$ cat src/rtl/instruction_fetch_if.sv
// instruction_fetch_if: control inputs, instruction memory link and IF/ID outputs of the fetch stage
interface instruction_fetch_if;
    logic        Stall;
    logic        Flush;
    logic        BranchTaken;
    logic [15:0] BranchTarget;
    logic [15:0] PC;
    logic [15:0] Instruction;
    logic [15:0] IFID_Instruction;
    logic [15:0] IFID_PCPlus2;
    logic        IFID_Valid;
    logic        Halted;
    logic [15:0] FetchCount;
    modport master (
        output Stall, Flush, BranchTaken, BranchTarget, Instruction,
        input  PC, IFID_Instruction, IFID_PCPlus2, IFID_Valid, Halted, FetchCount
    );
    modport slave (
        input  Stall, Flush, BranchTaken, BranchTarget, Instruction,
        output PC, IFID_Instruction, IFID_PCPlus2, IFID_Valid, Halted, FetchCount
    );
endinterface

$ cat src/rtl/instruction_fetch.sv
// instruction_fetch: PC sequencing and IF/ID register with branch, flush, stall and halt handling
module instruction_fetch #(
    parameter logic [15:0] RESET_PC  = 16'h0000,
    parameter logic [15:0] HALT_WORD = 16'hFFFF,
    parameter logic [15:0] NOP_WORD  = 16'h0000
) (
    input  logic Clock,
    input  logic Reset,
    instruction_fetch_if.slave bus
);
    typedef enum logic {RUN, HALT} state_t;
    state_t      state, state_n;
    logic [15:0] pc, pc_n, ins, ins_n, p2, p2_n, cnt, cnt_n;
    logic        v, v_n, load;
    logic [15:0] pc_inc;
    assign pc_inc = pc + 16'd2;
    // next-state: branch beats flush beats stall beats advance; HALT freezes everything
    always_comb begin
        state_n = state;
        pc_n    = pc;
        ins_n   = ins;
        p2_n    = p2;
        v_n     = v;
        load    = 1'b0;
        if (state == HALT) begin
            ins_n = NOP_WORD;
            p2_n  = 16'h0000;
            v_n   = 1'b0;
        end else if (bus.BranchTaken) begin
            pc_n  = bus.BranchTarget & 16'hFFFE;
            ins_n = NOP_WORD;
            p2_n  = 16'h0000;
            v_n   = 1'b0;
        end else if (bus.Flush) begin
            pc_n  = bus.Stall ? pc : pc_inc;
            ins_n = NOP_WORD;
            p2_n  = 16'h0000;
            v_n   = 1'b0;
        end else if (!bus.Stall) begin
            if (bus.Instruction == HALT_WORD) begin
                state_n = HALT;
                ins_n   = NOP_WORD;
                p2_n    = 16'h0000;
                v_n     = 1'b0;
            end else begin
                pc_n  = pc_inc;
                ins_n = bus.Instruction;
                p2_n  = pc_inc;
                v_n   = 1'b1;
                load  = 1'b1;
            end
        end
        cnt_n = (load && cnt != 16'hFFFF) ? cnt + 16'd1 : cnt;
    end
    // state, PC, IF/ID and delivered-instruction counter registers
    always_ff @(posedge Clock) begin
        if (Reset) begin
            state <= RUN;
            pc    <= RESET_PC;
            ins   <= NOP_WORD;
            p2    <= 16'h0000;
            v     <= 1'b0;
            cnt   <= 16'h0000;
        end else begin
            state <= state_n;
            pc    <= pc_n;
            ins   <= ins_n;
            p2    <= p2_n;
            v     <= v_n;
            cnt   <= cnt_n;
        end
    end
    assign bus.PC               = pc;
    assign bus.IFID_Instruction = ins;
    assign bus.IFID_PCPlus2     = p2;
    assign bus.IFID_Valid       = v;
    assign bus.Halted           = (state == HALT);
    assign bus.FetchCount       = cnt;
endmodule
$ cat src/flat_wrapper.sv
// flat-port wrapper written by rule: the top's interface ports become plain ports
module instruction_fetch_flat 
#(
    parameter logic [15:0] RESET_PC  = 16'h0000,
    parameter logic [15:0] HALT_WORD = 16'hFFFF,
    parameter logic [15:0] NOP_WORD  = 16'h0000
)
  (Clock, Reset, bus_Stall, bus_Flush, bus_BranchTaken, bus_BranchTarget, bus_Instruction, bus_PC, bus_IFID_Instruction, bus_IFID_PCPlus2, bus_IFID_Valid, bus_Halted, bus_FetchCount);
  instruction_fetch_if bus_i ();
  input  logic Clock;
  input  logic Reset;
  input wire logic [$bits(bus_i.Stall)-1:0] bus_Stall;
  input wire logic [$bits(bus_i.Flush)-1:0] bus_Flush;
  input wire logic [$bits(bus_i.BranchTaken)-1:0] bus_BranchTaken;
  input wire logic [$bits(bus_i.BranchTarget)-1:0] bus_BranchTarget;
  input wire logic [$bits(bus_i.Instruction)-1:0] bus_Instruction;
  output wire logic [$bits(bus_i.PC)-1:0] bus_PC;
  output wire logic [$bits(bus_i.IFID_Instruction)-1:0] bus_IFID_Instruction;
  output wire logic [$bits(bus_i.IFID_PCPlus2)-1:0] bus_IFID_PCPlus2;
  output wire logic [$bits(bus_i.IFID_Valid)-1:0] bus_IFID_Valid;
  output wire logic [$bits(bus_i.Halted)-1:0] bus_Halted;
  output wire logic [$bits(bus_i.FetchCount)-1:0] bus_FetchCount;
  assign bus_i.Stall = bus_Stall;
  assign bus_i.Flush = bus_Flush;
  assign bus_i.BranchTaken = bus_BranchTaken;
  assign bus_i.BranchTarget = bus_BranchTarget;
  assign bus_i.Instruction = bus_Instruction;
  assign bus_PC = bus_i.PC;
  assign bus_IFID_Instruction = bus_i.IFID_Instruction;
  assign bus_IFID_PCPlus2 = bus_i.IFID_PCPlus2;
  assign bus_IFID_Valid = bus_i.IFID_Valid;
  assign bus_Halted = bus_i.Halted;
  assign bus_FetchCount = bus_i.FetchCount;
  instruction_fetch #(.RESET_PC(RESET_PC), .HALT_WORD(HALT_WORD), .NOP_WORD(NOP_WORD)) u_core (.Clock(Clock), .Reset(Reset), .bus(bus_i));
endmodule
$ cat config.mk
export PLATFORM = asap7
export DESIGN_NAME = instruction_fetch_flat
export DESIGN_NICKNAME = d
export VERILOG_FILES = /design/src/rtl/instruction_fetch_if.sv /design/src/rtl/instruction_fetch.sv /design/src/flat_wrapper.sv
export SDC_FILE = /design/constraint.sdc
export NUM_CORES = 1
export LEC_CHECK = 0
export BUFFER_PORTS_ARGS = -buffer_cell BUFx2_ASAP7_75t_R
export CAP_MARGIN = 25
export CORE_MARGIN = 1.5
export CORE_UTILIZATION = 45
export CORNER = TC
export DETAILED_ROUTE_END_ITERATION = 10
export PLACE_DENSITY_LB_ADDON = 0.2
export SLEW_MARGIN = 20
export SYNTH_ARGS = -nofsm -noshare
export SYNTH_HDL_FRONTEND = slang
export SYNTH_SLANG_ARGS = --single-unit
export TNS_END_PERCENT = 100
$ cat constraint.sdc
# times in ps, capacitances in fF
create_clock -name Clock -period 320 [get_ports Clock]
set_input_delay 16 -clock Clock [delete_from_list [all_inputs] [get_ports Clock]]
set_output_delay 16 -clock Clock [all_outputs]
set_load 1 [all_outputs]
# Yosys cells after proc, flatten, opt, wreduce, memory -nomap -nowiden
# Cells that the tools add are included.
# op_classes
n_mux,17
n_reduce_logical,3
n_eq_ne,4
n_addsub,2
bitwise,1
# ops
op,n
two-way mux 16 bit,7
"adder 16 x 1 -> 16 bit, second input constant",1
"adder 16 x 2 -> 16 bit, second input constant",1
"equality test 16 bit, second input constant",1
"inequality test 16 bit, second input constant",1
two-way mux 1 bit,10
OR reduction 4 bit,1
"inequality test 3 bit, second input constant",1
AND reduction 3 bit,1
"inequality test 2 x 1 -> 1 bit, second input constant",1
logical AND 1 bit,1
inverter 1 bit,1
# totals
in_bits,37
regBits,66
output_inout_bits,66

# Logic depth before layout (Yosys ltp)
# Gate-level depths: netlist (run 1).
# depth
ltp_word,7
depth_mapped,7

# Worst setup path after synthesis (run 1)
# No wires, ideal clock.
# synth_timing
path_type,reg-to-reg
from,register u_core.cnt[2] (netlist: u_core.bus.FetchCount[2])
to,register u_core.cnt[0] (netlist: u_core.bus.FetchCount[0])
path_slack_ps,39.6
period_less_slack_ps,280.4
arrival_time_ps,262.9
setup_ps,17.5
path_stages_with_launch,6
path_cell_list,DFFHQNx1 OR4x2 NOR3x1 AOI211x1 XNOR2x2 AND2x2
# synth_between
elab_chain_len,2
# synth_lines
item,line_no,source
from (decl),instruction_fetch.sv:13,"logic [15:0] pc, pc_n, ins, ins_n, p2, p2_n, cnt, cnt_n;"
from (signal assigned),instruction_fetch.sv:70,cnt <= cnt_n;
inequality test 16 bit,instruction_fetch.sv:53,cnt_n = (load && cnt != 16'hFFFF) ? cnt + 16'd1 : cnt;
logical AND 1 bit,instruction_fetch.sv:53,
# Every way passes these cells.
# A chain may end at the register's enable or synchronous reset.

# Worst setup path in the final report (run 1)
# layout_timing
from,register u_core.pc[5] (netlist: u_core.bus.PC[5])
to,register u_core.pc[14] (netlist: u_core.bus.PC[14])
# layout_between
elab_chain_len,5
elab_cells_between_ends,6
# layout_lines
item,line_no,source
from (decl),instruction_fetch.sv:13,
from (signal assigned),instruction_fetch.sv:66,pc <= pc_n;
adder 16 x 2 -> 16 bit *,instruction_fetch.sv:16,assign pc_inc = pc + 16'd2;
two-way mux 16 bit,instruction_fetch.sv:40,if (bus.Instruction == HALT_WORD) begin
two-way mux 16 bit,instruction_fetch.sv:39,end else if (!bus.Stall) begin
two-way mux 16 bit *,instruction_fetch.sv:34,end else if (bus.Flush) begin
two-way mux 16 bit *,instruction_fetch.sv:29,end else if (bus.BranchTaken) begin
# Mark *: on every way between the ends. The rest lies on a longest branch, timed or not. The select of a mux whose other input is x is not followed.

==> summary.txt, run 1 <==
Placement
  • IO Port Bufs: slightly below 100
  • Gpl congestion: 0.541
  • Post-DP HPWL: 873 µm
  • Setup Slack @ Placement: roughly 24 ps

Synth
  • Largest family of logic cells by synthesized area: compound AO/OA/AOI/OAI gates
  • Ys async rst share: 0%
  • Yosys top cell area share: between 30 and 40%
  • Top post-synthesis cells by count: 84 x INVx1, 64 x DFFHQNx1, 40 x OR3x1
  • Area leader, netlist: DFFHQNx1
  • Synth unique cells: 33
  • Post-synthesis compound-gate area fraction: about a quarter
  • Main synth FF type: DFFHQNx1
  • Seq/Total Area, Yosys: 37.0%
  • Ys Warns: 1
  • Most common cell in the synthesized netlist: INVx1
  • Simple-Gate Fraction of Synth Area: 23.4%
  • XOR/XNOR Fraction of Synth Area: 2.95%
  • Syn avg cell area: ~0.12 µm²
  • Mapped Cells: 426
  • Post-synthesis register bit count: 64
  • Post-synthesis adder-cell area fraction: 0%
  • Synth area leaders: DFFHQNx1 37%, INVx1 7.3%, OA21x2 7.1%
  • Post-Syn Area: 50.4 µm²

Setup path
  • Largest stage delay, worst path: approximately 77 ps
  • Worst setup SP type: flop
  • Worst reg2reg path depth: 6
  • FF-to-FF End: u_core.bus.PC[14]
  • Number of cells on the critical path: 6
  • Worst R2R Start: u_core.bus.PC[5]
  • CP arrival: 351 ps
  • Class of the most critical setup path: flop to flop
  • Crit path launch: u_core.bus.PC[5]
  • Reg2Reg Setup Slack: 21 ps
  • Worst setup path end: u_core.bus.PC[14]
  • Critical Path Fanout Max: 8
  • Critical Path RT: 372 ps
  • Buf+Inv Stages, Crit Path: 1
  • Critical-path cell list: OR5x1 -> OR3x2 -> OR3x1 -> AO21x1 -> AOI21x1 -> BUFx2
  • Worst path slowest cell: OR5x1
  • Kind of cell adding the most delay to the critical path: simple AND/OR/NAND/NOR gates
  • Setup crit end kind: flop

CTS
  • H-tree depth: 3
  • Clock Sinks: between 60 and 70
  • Resized cells post-CTS: 0
  • Num CTS Buffers: 9
  • Max clock buf depth: 2
  • CTS Hold Bufs: 37
  • Clk pin slew, worst setup/hold paths: between 30 and 40 ps
  • Clock Tree Root: BUFx2
  • CTS tree: done
  • Postcts setup bufs: 0
  • Clock Latency Late Sink: about 64 ps

Routing
  • Antenna-violating nets left: 0
  • Final WL: between 1 and 1.5 mm
  • Via-per-instance ratio: approximately 6.5
  • DR DRC count: 0
  • Routed len/inst: approximately 1.8 µm
  • Vias post-DR: between 4000 and 5000
  • DRT Pass-1 Iters: 3
  • Iteration-0 DRC Markers: between 90 and 100

Power and ir drop
  • Leakage: between 50 and 60 nW
  • Cell Pwr Density: 8030 mW/mm²
  • Tot Pwr: 0.513 mW
  • VDD IR-drop max: 3.25 mV

Timing
  • Fin worst setup slack: between 20 and 25 ps
  • Relative slew margins: 66.9%
  • Setup TNS: 0 ps
  • Final Cycle Share: ~93%
  • Max Slew Vio Count: 0
  • Final Setup Violations: 0
  • Fmax: about 3.3 GHz
  • RSZ-0062 raised after global routing: false
  • Hold_ws: around 6 ps
  • Hold Fails Final Rpt: 0
  • Post-layout min period: 299 ps
  • Clock Skew: ~6.3 ps
  • Worst slew pin tran: 106 ps

Floorplan
  • I/O pins: around 100
  • Full die area: between 150 and 200 µm²
  • Die Wd: approximately 14 µm
  • Die height: ~14 µm
  • Row count: 38
  • Initial Utilization: roughly 47%
  • Core box area: ~110 µm²

Finish
  • Layout Utilization: between 50% and 60%
  • Fillcell total: 630
  • Nets: between 600 and 700
  • Share of layout cells above drive strength 1: ~43%
  • Synth-to-layout area growth: 26.9%
  • N_diodes: 0

Global routing
  • Pin count of the biggest net entering global routing: 26
  • Remaining Overflow, GRT: 0
  • GRT Util Overall: approximately 8%
  • Number of global-route vias before repair: 3976
  • First-pass GRT wire length: 1.86 mm

Min path
  • Worst min-delay path class: primary input to flop
  • Worst hold start: bus_BranchTarget[15]
  • WHS Path Cells: 4

Flow run
  • Max_cap viols: 0

Outcome
  • Status: finished, final reports clean
through the flow:
stage	std cells	area [µm²]
after CTS	647	63.8
after floorplan	427	50.4
after global routing	648	63.9
after detailed placement	594	59.4
after global placement	594	59.4
final	648	63.9
cells in the final DEF (no fill, tap or decap), types with 5 or more instances in the layout:
cell type / Yosys / final
AND2x2: 12 / 12
AND3x1: 10 / 10
AND4x1: 6 / 6
AO21x1: 18 / 18
AO32x1: 10 / 10
AOI211x1: 5 / 5
AOI21x1: 11 / 11
BUFx2: 21 / 148
BUFx3: 4 / 18
DFFHQNx1: 64 / 64
INVx1: 84 / 84
NAND2x1: 13 / 13
NOR2x1: 30 / 30
OA211x2: 12 / 12
OA21x2: 35 / 35
OAI21x1: 13 / 13
OR2x2: 5 / 5
OR3x1: 40 / 40
OR4x1: 8 / 8
XNOR2x2: 6 / 6
area by class of cell:
| class | instances | area (µm²) | share of cell area, % |
|---|---|---|---|
| Tie cell | 2 | 0.0875 | 0.137 |
| Clock buffer | 16 | 1.74 | 2.71 |
| Timing Repair Buffer | 156 | 11.7 | 18.3 |
| Tap cell | 76 | 2.22 | 3.47 |
| Sequential cell | 64 | 18.7 | 29.2 |
| Multi-Input combinational cell | 250 | 25.8 | 40.4 |
| Inverter | 84 | 3.67 | 5.75 |
report_power, final:
part / internal, mW / switching, mW
registers: 0.243 / 0.00509
logic: 0.0469 / 0.0426
clock network: 0.0917 / 0.0843
total: 0.381 / 0.132
how the worst min path moves through the flow:
stage,endpoint
floorplan,u_core.bus.IFID_Instruction[1]
global route,u_core.bus.PC[15]
CTS,u_core.bus.PC[13]
finish,u_core.bus.PC[15]
detailed placement,u_core.bus.FetchCount[11]
global placement,u_core.bus.FetchCount[11]
worst register-to-register path, stage by stage, from the launching register on:
cell	delay, ps
DFFHQNx1	64
OR5x1	77
OR3x2	59
OR3x1	34
AO21x1	23
AOI21x1	11
BUFx2	21
layer usage:
| layer | routed length (µm) | GRT usage (%) |
|---|---|---|
| M7 | 0 | 0 |
| M6 | 0 | 0 |
| M5 | 67 | 3.71 |
| M4 | 96 | 2.85 |
| M3 | 579 | 16.1 |
| M2 | 440 | 15.7 |
state kept, by name, summed over array words and instances, names as in the netlist:
signal                       count
u_core.bus.FetchCount           16
u_core.bus.Halted                1
u_core.bus.IFID_Instruction     16
u_core.bus.IFID_PCPlus2         15
u_core.bus.IFID_Valid            1
u_core.bus.PC                   15
logic make-up (layout without fill, tap and decap cells):
group	count (synthesis)	after routing
xor gates and xnor gates	9	9
and+or+nand+nor	130	130
DFF	64	64
other	1	2
AOI/OAI and AO/OA	111	111
buffers and inverters	111	256
Power figures use the tool's default switching activity.
==> inputs of run 2 (changes only) <==
Settings changed: BUFFER_PORTS_ARGS -buffer_cell BUFx2_ASAP7_75t_R to not set, DONT_BUFFER_PORTS set to 1, SLEW_MARGIN 20 to not set.
==> run 2 against run 1 <==
Against the previous run: global-route usage rose by 0.18 points; power fell by 8.6%; first-iteration DRC count fell by 40%; non-clock buffer count fell by 66; critical path depth did not move; register-to-register slack got worse by 10 ps; critical path type unchanged; clock power fell by 20%.
==> summary.txt, run 2 (synthesis gave the netlist of run 1 again) <==
Timing
  • Relative slew margins: 61.3% (-5.6 points)
  • Hold Fails Final Rpt: 0 (unchanged)
  • Worst slew pin tran: 124 ps (+17.9 ps)
  • Final Setup Violations: 0 (unchanged)
  • Max Slew Vio Count: 0 (unchanged)
  • Final Cycle Share: 96.8% (+3.3 points)
  • RSZ-0062 raised after global routing: false
  • Hold_ws: 4.20 ps (-1.93 ps)
  • Clock Skew: 5.29 ps (-1.01 ps)
  • Fmax: 3.23 GHz (-3.4%)
  • Post-layout min period: 310 ps (+10.5 ps)
  • Setup TNS: 0 ps (unchanged)

Global routing
  • GRT Util Overall: 8.03% (+0.18 points)
  • M3 Use GR: 16.5% (+0.38 points)
  • Number of global-route vias before repair: 3863 (-2.8%)
  • Pin count of the biggest net entering global routing: 35 (+35%)
  • Remaining Overflow, GRT: 0 (unchanged)
  • GRT M2 Usage: 15.9% (+0.22 points)
  • M4 Track Usage GR: 3.52% (+0.67 points)
  • Gr busiest metal: M3
  • First-pass GRT wire length: 1.87 mm (+0.97%)

Finish
  • N_diodes: 0 (unchanged)
  • Most common cell after layout, fill and taps aside: BUFx2
  • Most frequent cells in the layout: 87 x BUFx2, 84 x INVx1, 64 x DFFHQNx1
  • Share of layout cells above drive strength 1: 36.0% (-7.4 points)
  • FF/Latch Area: 18.7 µm² (unchanged)
  • Nets: 538 (-11%)
  • Multi-input gate area: 25.8 µm² (unchanged)
  • Synth-to-layout area growth: 16.2%
  • Fillcell total: 612 (-2.9%)
  • Layout Utilization: 54.2% (-5.0 points)

Routing
  • Final WL: 1.21 mm (+2.5%)
  • Antenna-violating nets left: 0 (unchanged)
  • DR DRC count: 0 (unchanged)
  • M4 routed WL: 123 µm (+28%)
  • DRT Pass-1 Iters: 3 (unchanged)
  • Iteration-0 DRC Markers: 58 (-40%)
  • Via-per-instance ratio: 6.88 (+6.3%)
  • Vias post-DR: 4005 (-4.6%)
  • Routed len/inst: 2.08 µm (+14%)
  • Wl on M2: 428 µm (-2.7%)
  • Routed M3 length: 586 µm (+1.2%)

Power and ir drop
  • Leakage: 49.2 nW (-15%)
  • VDD IR-drop max: 3.69 mV (+13%)
  • Tot Pwr: 0.469 mW (-8.6%)
  • Cell Pwr Density: 8010 mW/mm² (-0.21%)

CTS
  • H-tree depth: 3 (unchanged)
  • Clk pin slew, worst setup/hold paths: 34 ps (+2 ps)
  • Clock Tree Root: BUFx2
  • Max clock buf depth: 2 (unchanged)
  • Clock Latency Late Sink: 63 ps (about the same)
  • Num CTS Buffers: 9 (unchanged)
  • CTS tree: done
  • Clock Sinks: 64 (unchanged)

Setup path
  • Largest stage delay, worst path: 75 ps (-2 ps)
  • Critical Path Fanout Max: 8 (unchanged)
  • Setup crit end kind: flop
  • Critical Path RT: 368 ps (-4 ps)
  • CP arrival: 358 ps (+7 ps)
  • Worst setup SP type: flop
  • Worst path slowest cell: OR5x1
  • Worst reg2reg path depth: 6 (unchanged)
  • Class of the most critical setup path: flop to flop
  • Critical-path cell list: OR5x1 -> BUFx3 -> OR3x1 -> XNOR2x1 -> OA211x2 -> AOI211x1

Placement
  • Post-DP HPWL: 834 µm (-4.5%)
  • IO Port Bufs: 0 (-100%)
  • Gpl congestion: 0.551 (+1.9%)

Floorplan
  • Initial Utilization: 46.6% (unchanged)
  • Row count: 38 (unchanged)
  • I/O pins: 103 (unchanged)
  • Die Wd: 13.6 µm (unchanged)
  • Core box area: 108 µm² (unchanged)
  • Full die area: 184 µm² (unchanged)
  • Die height: 13.6 µm (unchanged)

Flow run
  • Max_cap viols: 0 (unchanged)

Outcome
  • Status: finished, final reports clean

Min path
  • Worst min-delay path class: primary input to flop
  • WHS Path Cells: 3 (-1)
[run 2: final timing paths]
kind | from | endpoint | slack (ps)
setup reg to reg | u_core.bus.PC[5] | u_core.bus.PC[8] | 10
setup / recovery | u_core.bus.PC[5] | u_core.bus.PC[8] | 10
hold reg to reg | u_core.bus.FetchCount[11] | u_core.bus.FetchCount[11] | 55
hold / removal | bus_BranchTaken | u_core.bus.IFID_PCPlus2[14] | 4
[run 2: routing by layer]
metal  vias up  part of all wire, %
M1        1557                    -
M2        2129                   35
M3         246                   48
M4          73                   10
M5           0                  6.1
M6           0                    0
M7           -                    0
[run 2: final cells by class]
class / instances / share of cell area (%)
Clock buffer: 14 / 1.97
Tie cell: 2 / 0.149
Tap cell: 76 / 3.79
Sequential cell: 64 / 31.9
Inverter: 84 / 6.28
Clock inverter: 2 / 0.249
Multi-Input combinational cell: 250 / 44.1
Timing Repair Buffer: 90 / 11.6
[run 2: where the power goes]
part,switching [mW],leakage [nW],internal (mW)
sequential,0.00568,14.1,0.243
combinational,0.0396,33.7,0.0417
clock,0.0860,1.31,0.0535
[run 2: through the flow]
stage / instances / worst slack [ps] / area (µm²)
after floorplan: 427 / 39.6 / 50.4
after global placement: 490 / 22.6 / 51.7
after detailed placement: 490 / 19.5 / 51.7
after CTS: 577 / 12.8 / 58.2
after global routing: 582 / 1.58 / 58.5
final: 582 / 10.3 / 58.5
[run 2: timing repair]
action / 4_1_cts / 5_1_grt
hold endpoints to repair: 55 / 5
setup buffers: 0 / 0
resized for setup: 0 / 0
hold buffers: 71 / 5
[run 2: critical path: cells and delay by family, from the launching register on]
kind | cells | cell delay [ps]
buffers and inverters | 1 | 35
AND/OR/NAND/NOR | 2 | 113
AO/OA/AOI/OAI | 2 | 50
XOR/XNOR | 1 | 28
flip-flops | 1 | 65
==> inputs of run 3 (changes only) <==
Settings changed: CORE_UTILIZATION 45 to 63, PLACE_DENSITY set to 0.89, PLACE_DENSITY_LB_ADDON 0.2 to not set.
==> run 3 against run 2 <==
Against the previous run: power up 0.45%; first-iteration DRC count increased by 95%; setup slack worse by 2.5 ps; clock power barely moved; largest power group unchanged; design area fell by 0.90%; clock skew increased by 0.51 ps; maximum frequency is 0.80% lower; largest cell class unchanged; critical path type unchanged; die area decreased by 23%; via count is 0.37% higher.
==> summary.txt, run 3 (synthesis gave the netlist of run 1 again) <==
Timing
  • Max Slew Vio Count: 0 (unchanged)
  • Fmax: 3.20 GHz (-0.80%)
  • Hold Fails Final Rpt: 0 (unchanged)
  • Hold_ws: 3.57 ps (-0.630 ps)
  • Relative slew margins: 59.4% (-2.0 points)
  • Post-layout min period: 312 ps (+2.50 ps)
  • Final Cycle Share: 97.5% (+0.78 points)
  • Clock Skew: 5.80 ps (+0.515 ps)
  • Worst slew pin tran: 130 ps (+6.36 ps)
  • Setup TNS: 0 ps (unchanged)
  • Final Setup Violations: 0 (unchanged)
  • RSZ-0062 raised after global routing: false

Floorplan
  • Core box area: 77.0 µm² (-29%)
  • Die height: 11.9 µm (-12%)
  • Initial Utilization: 65.5% (+19 points)
  • Full die area: 143 µm² (-23%)
  • I/O pins: 103 (unchanged)
  • Die Wd: 11.9 µm (-12%)
  • Row count: 32 (-16%)

CTS
  • CTS tree: done
  • Postcts setup bufs: 0 (unchanged)
  • Clock Tree Root: BUFx2
  • Clock Latency Late Sink: 63 ps (about the same)
  • H-tree depth: 3 (unchanged)
  • Num CTS Buffers: 9 (unchanged)
  • Clk pin slew, worst setup/hold paths: 32 ps (-2 ps)
  • Max clock buf depth: 2 (unchanged)
  • Clock Sinks: 64 (unchanged)

Placement
  • IO Port Bufs: 0 (unchanged)
  • DP Cell Count: 477 (-2.7%)
  • Gpl congestion: 0.542 (-1.6%)
  • Post-DP HPWL: 784 µm (-6.1%)

Finish
  • Post-Layout Cell Count: 567 (-2.6%)
  • Synth-to-layout area growth: 15.1%
  • Nets: 535 (-0.56%)
  • Most common cell after layout, fill and taps aside: BUFx2
  • N_diodes: 0 (unchanged)
  • Share of layout cells above drive strength 1: 35.8% (-0.18 points)
  • Most frequent cells in the layout: 86 x BUFx2, 84 x INVx1, 64 x DFFHQNx1

Outcome
  • Status: finished, final reports clean

Routing
  • Vias post-DR: 4020 (+0.37%)
  • DR DRC count: 0 (unchanged)
  • Routed len/inst: 2.11 µm (+1.3%)
  • Iteration-0 DRC Markers: 113 (+95%)
  • Antenna-violating nets left: 0 (unchanged)
  • DRT Pass-1 Iters: 3 (unchanged)
  • Via-per-instance ratio: 7.09 (+3.0%)
  • Final WL: 1.20 mm (-1.3%)

Setup path
  • Critical-path cell list: OR5x2 -> OR3x2 -> OR3x1 -> AO21x1 -> BUFx2 -> AOI21x1 -> BUFx2
  • Kind of cell adding the most delay to the critical path: simple AND/OR/NAND/NOR gates
  • Worst path slowest cell: OR5x2
  • Critical Path RT: 371 ps (+3 ps)
  • Setup crit end kind: flop
  • Buf+Inv Stages, Crit Path: 2 (+1)
  • Class of the most critical setup path: flop to flop
  • Cell mode on critical path: BUFx2
  • Worst setup SP type: flop
  • Largest stage delay, worst path: 76 ps (about the same)
  • CP arrival: 363 ps (+5 ps)
  • Critical Path Fanout Max: 8 (unchanged)

Power and ir drop
  • Tot Pwr: 0.471 mW (+0.45%)
  • Pint: 0.342 mW (+1.2%)
  • Switching pwr: 0.129 mW (-1.6%)
  • Switching share of power: 27.4% (-0.57 points)
  • Clock power frac: 30.1% (+0.4 points)
  • Cell Pwr Density: 8120 mW/mm² (+1.4%)
  • VDD IR-drop max: 2.57 mV (-30%)
  • Leakage: 49.2 nW (about the same)
  • Combinational share of power: 17.1% (-0.2 points)
  • Sequential group share of total power: 52.8% (about the same)

Global routing
  • Remaining Overflow, GRT: 0 (unchanged)
  • First-pass GRT wire length: 1.80 mm (-3.8%)
  • Pin count of the biggest net entering global routing: 34 (-2.9%)
  • GRT Util Overall: 10.1% (+2.0 points)
  • Number of global-route vias before repair: 3869 (+0.16%)

Flow run
  • Max_cap viols: 0 (unchanged)

Min path
  • Worst min-delay path class: primary input to flop
-- run 3: cell types whose count changed in the layout (fill, tap and decap cells not counted) --
cell / change
BUFx2: -1
BUFx3: -1
BUFx4f: -2
OR5x2: +1
OR5x1: -1
BUFx10: +1
-- run 3: tightest hold or removal path, stage by stage --
cell,delay [ps]
BUFx2,15
NAND2x1,8
BUFx2,17
AOI21x1,8
AO32x1,19
-- run 3: layer usage --
layer  part of all wire (%)  wire (µm)  global-route usage [%]  up-vias
M7                        0          0                       0        -
M6                        0          0                       0        0
M5                      7.4         89                    4.80        0
M4                       12        147                    4.04       76
M3                       49        584                    20.8      311
M2                       31        375                    19.6     2081
M1                        -          -                       -     1552
-- run 3: final cells by class --
class	count	area, µm²
multi-input cells	250	25.9
well taps	64	1.87
tie cells	2	0.0875
fillers	380	19.0
inverters	84	3.67
clock buffers	14	1.20
flip-flops and latches	64	18.7
clock inverters	2	0.146
repair buffers	87	6.53
-- run 3: final timing paths --
path | cells after the start | to | slack, ps | startpoint
max | 7 | u_core.bus.PC[14] | 8 | u_core.bus.PC[1]
min | 5 | u_core.bus.PC[6] | 4 | bus_BranchTarget[6]
max reg2reg | 7 | u_core.bus.PC[14] | 8 | u_core.bus.PC[1]
min reg2reg | 1 | u_core.bus.FetchCount[11] | 56 | u_core.bus.FetchCount[11]
-- run 3: metrics by stage --
stage / cell area, µm² / util, % / worst slack (ps)
2_1_floorplan: 50.4 / - / 39.6
3_3_place_gp: 51.3 / 66.6 / 27.4
3_5_place_dp: 51.3 / 66.6 / 22.4
4_1_cts: 57.9 / 75.2 / 3.19
5_1_grt: 58.0 / 75.4 / 5.86
6_report: 58.0 / 75.4 / 7.85
-- run 3: timing repair --
action | CTS | global route
setup endpoints to repair | 0 | 1
gates resized for setup | 0 | 1
hold buffers | 72 | 2
endpoints found under the hold margin | 52 | 1
-- run 3: power by group through the flow --
stage	logic [mW]	registers [mW]	clock network, mW
after floorplan	0.0588	0.258	0
after global placement	0.0576	0.259	0
after detailed placement	0.0584	0.259	0
after CTS	0.0791	0.249	0.142
after global routing	0.0839	0.249	0.150
final	0.0807	0.249	0.142
